**src/rtl/board_pkg.sv**
```systemverilog
// board_pkg: shared constants, state encoding and result packing for the board search datapath.
package board_pkg;
  localparam int CELL_W = 3;
  localparam int BOARD_W = 6 * CELL_W;
  localparam int ADDR_W = 6;
  localparam int DATA_W = 28;
  localparam int NUM_BOARDS = 60;
  localparam int QUESTION_ADDR = 60;
  localparam int RESULT_ADDR = 4;
  typedef enum logic [2:0] {IDLE, LOADQ, SCAN, WRITE, DONE} state_t;
  function automatic logic [DATA_W-1:0] pack_result(input logic found, input logic [ADDR_W-1:0] idx);
    return {found, {(DATA_W-ADDR_W-1){1'b0}}, idx};
  endfunction
endpackage

```
**src/rtl/board_cmp.sv**
```systemverilog
// board_cmp: two-entry compare against the target, port A first, port B masked past the table end.
module board_cmp #(
  parameter int BOARD_W = board_pkg::BOARD_W,
  parameter int ADDR_W = board_pkg::ADDR_W,
  parameter int NUM_BOARDS = board_pkg::NUM_BOARDS
) (
  input  logic [BOARD_W-1:0] a,
  input  logic [BOARD_W-1:0] b,
  input  logic [BOARD_W-1:0] target,
  input  logic [ADDR_W-1:0]  idx,
  output logic               hit,
  output logic               off
);
  localparam logic [ADDR_W:0] LIM = (ADDR_W+1)'(NUM_BOARDS);
  logic hit_a, hit_b;
  assign hit_a = a == target;
  assign hit_b = (b == target) && (({1'b0, idx} + (ADDR_W+1)'(1)) < LIM);
  assign hit = hit_a | hit_b;
  assign off = ~hit_a;
endmodule

```
**src/rtl/board_search_ctrl.sv**
```systemverilog
// board_search_ctrl: loads the question board, scans the table two entries per cycle,
// writes {found, index} to the result slot and pulses done.
module board_search_ctrl
  import board_pkg::*;
#(
  parameter int ADDR_W = board_pkg::ADDR_W,
  parameter int DATA_W = board_pkg::DATA_W,
  parameter int BOARD_W = board_pkg::BOARD_W,
  parameter int NUM_BOARDS = board_pkg::NUM_BOARDS,
  parameter int QUESTION_ADDR = board_pkg::QUESTION_ADDR,
  parameter int RESULT_ADDR = board_pkg::RESULT_ADDR
) (
  input  logic              clk,
  input  logic              rst,
  input  logic              start,
  output logic              busy,
  output logic              done,
  output logic              found,
  output logic [ADDR_W-1:0] match_idx,
  output logic [ADDR_W-1:0] src0,
  output logic [ADDR_W-1:0] src1,
  input  logic [DATA_W-1:0] outa,
  input  logic [DATA_W-1:0] outb,
  output logic [ADDR_W-1:0] dst,
  output logic              we,
  output logic [DATA_W-1:0] data
);
  localparam logic [ADDR_W:0] LIM = (ADDR_W+1)'(NUM_BOARDS);
  state_t state;
  logic [ADDR_W-1:0] idx;
  logic [BOARD_W-1:0] target;
  logic hit, off, last;
  logic unused;
  assign unused = ^{outa[DATA_W-1:BOARD_W], outb[DATA_W-1:BOARD_W]};
  board_cmp #(.BOARD_W(BOARD_W), .ADDR_W(ADDR_W), .NUM_BOARDS(NUM_BOARDS)) u_cmp (
    .a(outa[BOARD_W-1:0]),
    .b(outb[BOARD_W-1:0]),
    .target(target),
    .idx(idx),
    .hit(hit),
    .off(off)
  );
  assign last = ({1'b0, idx} + (ADDR_W+1)'(2)) >= LIM;
  always_comb begin
    busy = state != IDLE;
    done = state == DONE;
    we = state == WRITE;
    src0 = state == LOADQ ? ADDR_W'(QUESTION_ADDR) : state == SCAN ? idx : '0;
    src1 = state == SCAN ? idx + ADDR_W'(1) : '0;
    dst = we ? ADDR_W'(RESULT_ADDR) : '0;
    data = we ? {found, {(DATA_W-ADDR_W-1){1'b0}}, match_idx} : '0;
  end
  always_ff @(posedge clk) begin
    if (rst) begin
      state <= IDLE;
      idx <= '0;
      target <= '0;
      found <= 1'b0;
      match_idx <= '0;
    end else begin
      case (state)
        IDLE: if (start) begin
          state <= LOADQ;
          found <= 1'b0;
          match_idx <= '0;
        end
        LOADQ: begin
          target <= outa[BOARD_W-1:0];
          idx <= '0;
          state <= SCAN;
        end
        SCAN: if (hit) begin
          found <= 1'b1;
          match_idx <= idx + ADDR_W'(off);
          state <= WRITE;
        end else if (last) state <= WRITE;
        else idx <= idx + ADDR_W'(2);
        WRITE: state <= DONE;
        DONE: state <= IDLE;
        default: state <= IDLE;
      endcase
    end
  end
endmodule

```
**config.mk**
```make
export PLATFORM = asap7
export DESIGN_NAME = board_search_ctrl
export DESIGN_NICKNAME = d
export VERILOG_FILES = /design/src/rtl/board_pkg.sv /design/src/rtl/board_cmp.sv /design/src/rtl/board_search_ctrl.sv
export SDC_FILE = /design/constraint.sdc
export NUM_CORES = 1
export LEC_CHECK = 0
export BUFFER_PORTS_ARGS = -buffer_cell BUFx3_ASAP7_75t_R
export CAP_MARGIN = 20
export CORE_MARGIN = 2
export CORE_UTILIZATION = 32
export CORNER = TC
export CTS_BUF_LIST = BUFx4_ASAP7_75t_R
export DETAILED_ROUTE_END_ITERATION = 10
export HOLD_SLACK_MARGIN = 2.0
export PLACE_DENSITY = 0.58
export SLEW_MARGIN = 30
export SYNTH_ARGS = -nofsm -noshare
export SYNTH_HDL_FRONTEND = slang
export SYNTH_SLANG_ARGS = --single-unit
export TNS_END_PERCENT = 10
```
**constraint.sdc**
```tcl
# times in ps, capacitances in fF
create_clock -name clk -period 394 [get_ports clk]
set_input_delay 19.7 -clock clk [delete_from_list [all_inputs] [get_ports clk]]
set_output_delay 19.7 -clock clk [all_outputs]
set_load 2 [all_outputs]
```
==> flow_metrics.env, run 1 <==
export IMPL_end_kind="flop"
export IMPL_grt_max_degree=24
export IMPL_m3_length_um=300
export IMPL_core_region_area_um2=96.1
export IMPL_synth_distinct_cells=33
export IMPL_fin_skew_ps=2.98
export IMPL_drive_above_1_share=0.499
export IMPL_power_uw=267
export IMPL_peakVddDrop_mv=1.80
export IMPL_place_area_um2=38.2
export IMPL_port_buffers=67
export IMPL_crit_arrival_ps=351
export IMPL_cp_required_ps=437
export IMPL_cts_sink_count=33
export IMPL_hp_class="input port to flop"
export IMPL_h_tree_depth=2
export IMPL_nFillCells=514
export IMPL_criticalPathCategory="flop to flop"
export IMPL_tightest_slew_ps=89.0
export IMPL_die_area_um2=195
export IMPL_diodes=0
export IMPL_p_per_area_nw_per_um2=6640
export IMPL_r2r_setup_slack_ps=86
export IMPL_path_clk_slew_ps=21
export IMPL_synth_area_top_cells="DFFHQNx1, XOR2x2, BUFx2"
export IMPL_min_period_ps=308
export IMPL_top_layer="M5"
export IMPL_cts_made_buffers=5
export IMPL_synth_avg_cell_area_um2=0.126
export IMPL_chipHeight_um=14.0
export IMPL_design_area_um2=40.2
export IMPL_post_drt_wl_per_cell_um=1.82
export IMPL_critPathLaunchType="flop"
export IMPL_yosys_area_top_type_share=0.303
export IMPL_insertion_delay_ps=55
export IMPL_grt_pass1_wl_mm=1.15
export IMPL_io_pins=115
export IMPL_netlist_instances=253
export IMPL_cts_resized=0
export IMPL_fin_setup_tns_ps=0
export IMPL_wl_m2_um=308
export IMPL_hold_slack_ps=2.39
export IMPL_final_nets=394
export IMPL_drv_slew=0
export IMPL_fmax_ghz=3.25
export IMPL_rows=36
export IMPL_wl_m4_um=89
export IMPL_max_cap_violations=0
export IMPL_ys_seq_area_frac=0.303
export IMPL_track_usage=0.0456
export IMPL_crit_fanout=5
export IMPL_vias_per_cell=5.65
export IMPL_synthToLayoutAreaGrowth_pct=26.7
export IMPL_place_congestion=0.525
export IMPL_yosysTopAreaCell="DFFHQNx1"
export IMPL_drt_total_wl_um=741
export IMPL_clk_root_buffer_cell="BUFx4"
export IMPL_r2r_start="target[16]"
export IMPL_grt_overflow=0
export IMPL_drc=0
export IMPL_p_leak_uw=0.0360
export IMPL_period_share=0.782
export IMPL_cts_buffer_depth=2
export IMPL_final_hold_viol_count=0
export IMPL_synthesis_area_um2=31.8
export IMPL_status="complete, no violations"
export IMPL_start_util=0.331
export IMPL_die_x_um=14.0
export IMPL_ant_nets=0
export IMPL_rsz0062_at_grt="no"
export IMPL_ys_seq_elements=33
export IMPL_dr_pass1_iters=4
export IMPL_dp_hpwl_um=608
export IMPL_min_delay_start="rst"
export IMPL_ys_warn_count=1
export IMPL_cts_setup_buffers=0
export IMPL_grt_pass1_vias=2262
export IMPL_relSlewSlack=0.722
export IMPL_tritoncts="built"
export IMPL_crit_path_start="target[16]"
export IMPL_drt_iter0_drc=40
export IMPL_final_setup_viol_count=0
export IMPL_num_vias=2298
==> critical path: stages, from the launching register on <==
cell,delay (ps)
DFFHQNx1,67
XNOR2x1,29
AO221x1,31
OR5x1,52
OA21x2,34
NAND2x2,18
AND3x4,32
AO221x2,32
==> placed cells by master, fill, tap and decap left out, types with 2 or more instances in the layout <==
| cell | Yosys | routed |
|---|---|---|
| AND2x2 | 9 | 9 |
| AND3x1 | 9 | 9 |
| AND4x1 | 5 | 5 |
| AO21x1 | 7 | 7 |
| BUFx2 | 39 | 19 |
| BUFx3 | 1 | 70 |
| BUFx4 | 0 | 6 |
| DFFHQNx1 | 33 | 33 |
| INVx1 | 18 | 18 |
| INVx2 | 1 | 2 |
| NAND2x1 | 22 | 22 |
| NAND2x2 | 2 | 2 |
| NOR2x1 | 11 | 11 |
| OA211x2 | 20 | 20 |
| OA21x2 | 2 | 2 |
| OAI21x1 | 9 | 9 |
| OR2x2 | 3 | 3 |
| OR3x1 | 12 | 12 |
| OR4x1 | 3 | 3 |
| TIELOx1 | 1 | 27 |
| XNOR2x1 | 5 | 5 |
| XNOR2x2 | 12 | 12 |
| XOR2x2 | 18 | 18 |
==> synth_stat cells <==
master,n
AND2x2,9
AND3x1,9
AND3x2,1
AND3x4,1
AND4x1,5
AO21x1,7
AO221x1,1
AO221x2,1
AO32x1,1
AO32x2,1
AOI21x1,1
AOI22x1,1
BUFx2,39
BUFx3,1
DFFHQNx1,33
INVx1,18
INVx2,1
NAND2x1,22
NAND2x2,2
NOR2x1,11
NOR3x1,1
OA211x2,20
OA21x2,2
OAI21x1,9
OAI22x1,1
OR2x2,3
OR3x1,12
OR4x1,3
OR5x1,1
TIELOx1,1
XNOR2x1,5
XNOR2x2,12
XOR2x2,18
==> what timing repair did <==
item                       CTS  global route
hold endpoints to repair    23             0
hold buffers                19             0
setup endpoints to repair    0             0
==> layer usage <==
metal,vias to the layer above,GRT usage
M7,-,0
M6,0,0
M5,0,0.0174
M4,46,0.0305
M3,143,0.0786
M2,1165,0.0987
M1,944,-
==> where the power goes <==
part	internal, µW	switching [µW]	total (µW)
combinational	49.0	37.1	86.2
clock	28.1	33.1	61.2
sequential	111	9.31	120
total	188	79.5	267
==> cell families after synthesis <==
kind of cell	count (synthesis)	synth area share
compound gates	45	0.163
buf+inv	59	0.119
simple gates	80	0.235
xor+xnor	35	0.179
other cells	1	0.00138
flops	33	0.303
==> sequential cells by signal (all words and copies together) (netlist names) <==
name,cells
match_idx,6
idx,5
target,18
state,3
found,1
==> stage by stage <==
stage / setup WS, ps / std cells / util
CTS: 84.7 / 407 / 0.419
floorplan: 95.0 / 279 / -
global placement: 83.3 / 381 / 0.398
global route: 76.9 / 407 / 0.419
detailed placement: 82.4 / 381 / 0.398
finish: 86.1 / 407 / 0.419
==> layout make-up <==
cell class,count,area [µm²],share of cell area
Multi-Input combinational cell,160,18.3,0.455
Sequential cell,33,9.62,0.239
Timing Repair Buffer,89,7.51,0.187
Tap cell,72,2.10,0.0522
Tie cell,27,1.18,0.0293
Inverter,19,0.846,0.0210
Clock buffer,6,0.612,0.0152
Clock inverter,1,0.0583,0.00145
==> worst paths after layout <==
kind                            cells after the start           end
worst min register to register                      2  match_idx[3]
worst min-delay path                                3      state[1]
worst max register to register                      7        idx[2]
worst max-delay path                                7        idx[2]
(Power assumes the default switching activity.)
==> inputs of run 2 (changes only) <==
--- a/config.mk
+++ b/config.mk
@@ -5,6 +5,7 @@
 export SDC_FILE = /design/constraint.sdc
 export NUM_CORES = 1
 export LEC_CHECK = 0
+export ABC_AREA = 1
 export BUFFER_PORTS_ARGS = -buffer_cell BUFx3_ASAP7_75t_R
 export CAP_MARGIN = 20
 export CORE_MARGIN = 2
@@ -13,7 +14,7 @@
 export CTS_BUF_LIST = BUFx4_ASAP7_75t_R
 export DETAILED_ROUTE_END_ITERATION = 10
 export HOLD_SLACK_MARGIN = 2.0
-export PLACE_DENSITY = 0.58
+export PLACE_DENSITY = 0.57
 export SLEW_MARGIN = 30
 export SYNTH_ARGS = -nofsm -noshare
 export SYNTH_HDL_FRONTEND = slang
==> constraint.sdc (replaced) <==
# times in ps, capacitances in fF
create_clock -name clk -period 316 [get_ports clk]
set_input_delay 15.8 -clock clk [delete_from_list [all_inputs] [get_ports clk]]
set_output_delay 15.8 -clock clk [all_outputs]
set_load 2 [all_outputs]
==> flow_metrics.env, run 2 <==
export IMPL_chipHeight_um=14.4
export IMPL_r2r_setup_slack_ps=33
export IMPL_period_share=0.950
export IMPL_num_vias=2490
export IMPL_final_hold_viol_count=0
export IMPL_min_delay_start="rst"
export IMPL_cts_made_buffers=5
export IMPL_ys_seq_elements=33
export IMPL_layout_common_cells="BUFx3, DFFHQNx1, NOR2x1, XOR2x2, TIELOx1"
export IMPL_cp_required_ps=300
export IMPL_wl_m4_um=78
export IMPL_fin_util=0.410
export IMPL_dp_slack_ps=29.7
export IMPL_rsz0062_at_grt="no"
export IMPL_ant_nets=0
export IMPL_die_area_um2=208
export IMPL_yosys_area_top_type_share=0.277
export IMPL_end_kind="output port"
export IMPL_insertion_delay_ps=55
export IMPL_place_congestion=0.511
export IMPL_final_setup_viol_count=0
export IMPL_vias_per_cell=5.50
export IMPL_dp_hpwl_um=654
export IMPL_peakVddDrop_mv=3.30
export IMPL_core_region_area_um2=106
export IMPL_port_buffers=67
export IMPL_cts_sink_count=33
export IMPL_start_util=0.327
export IMPL_track_usage=0.0450
export IMPL_grt_max_degree=47
export IMPL_path_clk_slew_ps=22
export IMPL_cts_setup_buffers=0
export IMPL_cts_buffer_depth=2
export IMPL_grt_pass1_vias=2485
export IMPL_r2r_start="target[17]"
export IMPL_min_period_ps=300
export IMPL_yosysTopAreaCell="DFFHQNx1"
export IMPL_synth_avg_cell_area_um2=0.119
export IMPL_rows=38
export IMPL_tightest_slew_ps=99.0
export IMPL_final_common_cell="BUFx3"
export IMPL_holdBufCountCts=20
export IMPL_hold_path_endpoint="match_idx[1]"
export IMPL_cts_resized=0
export IMPL_p_leak_uw=0.0381
export IMPL_final_nets=435
export IMPL_fmax_ghz=3.33
export IMPL_h_tree_depth=2
export IMPL_slowest_delay_ps=70
export IMPL_critical_path_buf_inv_count=3
export IMPL_synthToLayoutAreaGrowth_pct=25.4
export IMPL_holdPathStages=4
export IMPL_drive_above_1_share=0.430
export IMPL_yosys_most_used_dff="DFFHQNx1"
export IMPL_crit_arrival_ps=284
export IMPL_m3_length_um=339
export IMPL_io_pins=115
export IMPL_dr_pass1_iters=3
export IMPL_p_per_area_nw_per_um2=9950
export IMPL_crit_fanout=46
export IMPL_ys_warn_count=1
export IMPL_synthArstFlopShare=0
export IMPL_path_cells="INVx1 > AND3x1 > BUFx6f > AO21x1 > BUFx3"
export IMPL_synth_most_common_cell="BUFx2"
export IMPL_diodes=0
export IMPL_yosys_top_cells_count="BUFx2, DFFHQNx1, NOR2x1, XOR2x2"
export IMPL_tritoncts="built"
export IMPL_grt_pass1_wl_mm=1.22
export IMPL_drt_total_wl_um=797
export IMPL_max_cap_violations=0
export IMPL_clk_root_buffer_cell="BUFx4"
export IMPL_wl_m2_um=320
export IMPL_post_drt_wl_per_cell_um=1.76
export IMPL_largest_reg_flops=18
export IMPL_critPathLaunchType="flop"
export IMPL_power_uw=434
export IMPL_fin_cells=453
export IMPL_crit_family="buffers and inverters"
export IMPL_reg_top3="target: 18 flops, match_idx: 6 flops, idx: 5 flops"
export IMPL_rr_worst_depth=8
export IMPL_place_inst=425
export IMPL_synth_area_top_cells="DFFHQNx1, XOR2x2, BUFx2"
export IMPL_crit_path_top_delay_cell="DFFHQNx1"
export IMPL_drv_slew=0
export IMPL_setup_ws_ps=15.8
export IMPL_fin_setup_tns_ps=0
export IMPL_synth_distinct_cells=25
export IMPL_fin_skew_ps=3.21
export IMPL_grt_overflow=0
export IMPL_netlist_instances=291
export IMPL_ys_seq_area_frac=0.277
export IMPL_synthesis_area_um2=34.8
export IMPL_criticalPathCategory="flop to output port"
export IMPL_relSlewSlack=0.691
export IMPL_top_register="target"
export IMPL_timing_rr_end="match_idx[5]"
export IMPL_status="complete, no violations"
export IMPL_drt_iter0_drc=38
export IMPL_die_x_um=14.4
export IMPL_hp_class="input port to flop"
export IMPL_drc=0
[run 2: changes by cell type in the layout (fill, tap and decap cells not counted), sizes merged, moves of 12 or more]
| cell | delta |
|---|---|
| AO21 | +16 |
| AOI21 | +13 |
| NOR2 | +20 |
| OA211 | -18 |
| XNOR2 | -14 |
| XOR2 | +12 |
[run 2: how the worst max path moves through the flow]
stage | start | endpoint | slack (ps) | depth (start not counted)
final | state[0] | src0[3] | 16 | 5
after global routing | state[0] | src0[3] | 1 | 5
after CTS | state[0] | src0[2] | 23 | 5
after detailed placement | target[17] | match_idx[5] | 30 | 8
after global placement | target[17] | match_idx[5] | 29 | 8
after floorplan | idx[5] | match_idx[2] | 50 | 9
[run 2: final cells by class]
cell class	instances	area, µm²
clock inverter	3	0.175
inverter	20	0.904
clock buffer	5	0.510
timing repair buffer	93	7.90
tap	76	2.22
fill	552	62.8
tie	27	1.18
multi-input combinational	196	21.1
sequential	33	9.62
[run 2: per-stage QoR]
stage / instance area (µm²) / hold WS (ps)
floorplan: 35.9 / 36.6
global placement: 41.5 / 41.6
detailed placement: 41.5 / 42.1
CTS: 43.6 / 3.36
global route: 43.6 / 4.27
finish: 43.6 / 4.02
[run 2: cell families (layout without fill, tap and decap cells)]
kind of cell              count (synthesis)  count (layout)  synth area share
AOI/OAI and AO/OA                        56              56             0.169
other                                     1              27           0.00126
buffers and inverters                    61             121             0.115
and+or+nand+nor                         107             107             0.285
DFF                                      33              33             0.277
xor gates and xnor gates                 33              33             0.152
[run 2: where the power goes]
part,internal [µW],leakage [µW],switching (µW)
combinational,96.3,0.0300,95.1
clock,31.0,0.000750,44.5
sequential,150,0.00734,16.4
total,278,0.0381,156
[run 2: layer usage]
metal  GRT usage  up-vias  share of wire
M1             -     1050              -
M2        0.0937     1244           0.40
M3        0.0835      146           0.43
M4        0.0231       50          0.098
M5        0.0209        0          0.073
M6             0        0              0
M7             0        -              0
[run 2: worst register-to-register path, stage delays in order, from the launching register on]
cell	delay [ps]
DFFHQNx1	71
XOR2x2	45
NAND3x1	10
NOR2x1	12
NAND2x1	12
OAI21x1	27
OAI21x1	44
BUFx3	39
AOI21x1	12
==> inputs of run 3 (changes only) <==
--- a/config.mk
+++ b/config.mk
@@ -8,13 +8,15 @@
 export ABC_AREA = 1
 export BUFFER_PORTS_ARGS = -buffer_cell BUFx3_ASAP7_75t_R
 export CAP_MARGIN = 20
-export CORE_MARGIN = 2
+export CELL_PAD_IN_SITES_DETAIL_PLACEMENT = 0
+export CELL_PAD_IN_SITES_GLOBAL_PLACEMENT = 1
+export CORE_MARGIN = 1.5
 export CORE_UTILIZATION = 32
 export CORNER = TC
 export CTS_BUF_LIST = BUFx4_ASAP7_75t_R
 export DETAILED_ROUTE_END_ITERATION = 10
 export HOLD_SLACK_MARGIN = 2.0
-export PLACE_DENSITY = 0.57
+export PLACE_DENSITY = 0.72
 export SLEW_MARGIN = 30
 export SYNTH_ARGS = -nofsm -noshare
 export SYNTH_HDL_FRONTEND = slang
==> flow_metrics.env, run 3 (synthesis gave the netlist of run 2 again) <==
export IMPL_status="complete, no violations"
export IMPL_top_register="target"
export IMPL_place_congestion=0.490
export IMPL_grt_overflow=0
export IMPL_max_cap_violations=0
export IMPL_slowest_delay_ps=70
export IMPL_fin_cells=452
export IMPL_grt_pass1_wl_mm=1.14
export IMPL_post_drt_wl_per_cell_um=1.63
export IMPL_port_buffers=67
export IMPL_p_leak_uw=0.0378
export IMPL_drt_total_wl_um=736
export IMPL_hp_class="input port to flop"
export IMPL_power_uw=430
export IMPL_path_clk_slew_ps=22
export IMPL_cp_required_ps=300
export IMPL_final_hold_viol_count=0
export IMPL_internal_power_uw=276
export IMPL_clk_root_buffer_cell="BUFx4"
export IMPL_die_x_um=13.4
export IMPL_critPathLaunchType="flop"
export IMPL_final_common_cell="BUFx3"
export IMPL_drv_slew=0
export IMPL_fin_util=0.408
export IMPL_cts_resized=0
export IMPL_dp_hpwl_um=606
export IMPL_rows=38
export IMPL_track_usage=0.0488
export IMPL_rsz0062_at_grt="no"
export IMPL_path_cells="INVx1 > AND3x1 > BUFx3 > AO21x1 > BUFx3"
export IMPL_grt_pass1_vias=2529
export IMPL_largest_reg_flops=18
export IMPL_diodes=0
export IMPL_layout_common_cells="BUFx3, DFFHQNx1, NOR2x1, XOR2x2, TIELOx1"
export IMPL_critical_path_buf_inv_count=3
export IMPL_dr_pass1_iters=2
export IMPL_chipHeight_um=13.4
export IMPL_path_common_cell="BUFx3"
export IMPL_sequentialPowerShare=0.388
export IMPL_drt_iter0_drc=40
export IMPL_end_kind="output port"
export IMPL_crit_fanout=19
export IMPL_place_inst=424
export IMPL_p_sw_frac=0.358
export IMPL_nFillCells=586
export IMPL_drive_above_1_share=0.428
export IMPL_cts_made_buffers=5
export IMPL_num_vias=2468
export IMPL_fin_skew_ps=3.66
export IMPL_period_share=0.918
export IMPL_crit_family="buffers and inverters"
export IMPL_reg_top3="target: 18 flops, match_idx: 6 flops, idx: 5 flops"
export IMPL_die_area_um2=180
export IMPL_io_pins=115
export IMPL_tritoncts="built"
export IMPL_cts_buffer_depth=2
export IMPL_crit_path_top_delay_cell="DFFHQNx1"
export IMPL_peakVddDrop_mv=3.19
export IMPL_start_util=0.327
export IMPL_vias_per_cell=5.46
export IMPL_p_per_area_nw_per_um2=9900
export IMPL_criticalPathCategory="flop to output port"
export IMPL_switchingPower_uw=154
export IMPL_clkPwrFrac=0.173
export IMPL_pwr_share_comb=0.439
export IMPL_core_region_area_um2=106
export IMPL_ant_nets=0
export IMPL_drc=0
export IMPL_relSlewSlack=0.687
export IMPL_final_setup_viol_count=0
export IMPL_h_tree_depth=2
export IMPL_tightest_slew_ps=100
export IMPL_crit_arrival_ps=274
export IMPL_insertion_delay_ps=55
export IMPL_synthToLayoutAreaGrowth_pct=25.0
export IMPL_final_nets=434
export IMPL_min_period_ps=290
export IMPL_fmax_ghz=3.45
export IMPL_grt_max_degree=28
export IMPL_cts_sink_count=33
export IMPL_fin_setup_tns_ps=0
-- run 3: final cells by class --
type	count	area, µm²	share of cell area
inverter	20	0.904	0.0208
tap	76	2.22	0.0510
timing repair buffer	92	7.76	0.179
clock inverter	3	0.175	0.00403
tie	27	1.18	0.0272
clock buffer	5	0.510	0.0117
multi-input combinational	196	21.1	0.485
sequential	33	9.62	0.221
-- run 3: timing repair --
item	4_1_cts	5_1_grt
hold buffers	20	0
setup buffers	0	0
hold endpoints to repair	25	0
-- run 3: per-stage QoR --
step                      setup WS [ps]  area, µm²  hold slack [ps]
final                              25.9       43.4             4.74
after global routing               14.8       43.4             5.47
after CTS                          26.5       43.4             4.38
after detailed placement           29.0       41.3             41.8
after global placement             32.9       41.3             41.5
after floorplan                    50.0       35.9             36.6
-- run 3: path summary, 6_finish.rpt --
kind              slack (ps)          from           end  depth (start not counted)
setup / recovery          26      state[0]       src0[5]                          5
hold / removal             5           rst         found                          4
setup reg to reg          33    target[17]        idx[4]                          9
hold reg to reg           53  match_idx[4]  match_idx[4]                          1
-- run 3: worst register-to-register path: cells and delay by family (launching register included) --
| family | cells | stage delay (ps) |
|---|---|---|
| compound gates | 3 | 77 |
| flops | 1 | 71 |
| simple gates | 5 | 77 |
| xor+xnor | 1 | 45 |
-- run 3: routing by layer --
layer,up-vias,GRT usage,wire [µm]
M7,-,0,0
M6,0,0,0
M5,0,0.0208,51
M4,47,0.0213,60
M3,136,0.0906,315
M2,1237,0.107,309
M1,1048,-,-
-- run 3: power by group through the flow --
stage	Clock (µW)	Combinational (µW)	Sequential (µW)
3_5_place_dp	0	186	172
3_3_place_gp	0	186	172
6_report	74.6	189	167
4_1_cts	76.8	191	167
5_1_grt	80.4	199	168
2_1_floorplan	0	154	171
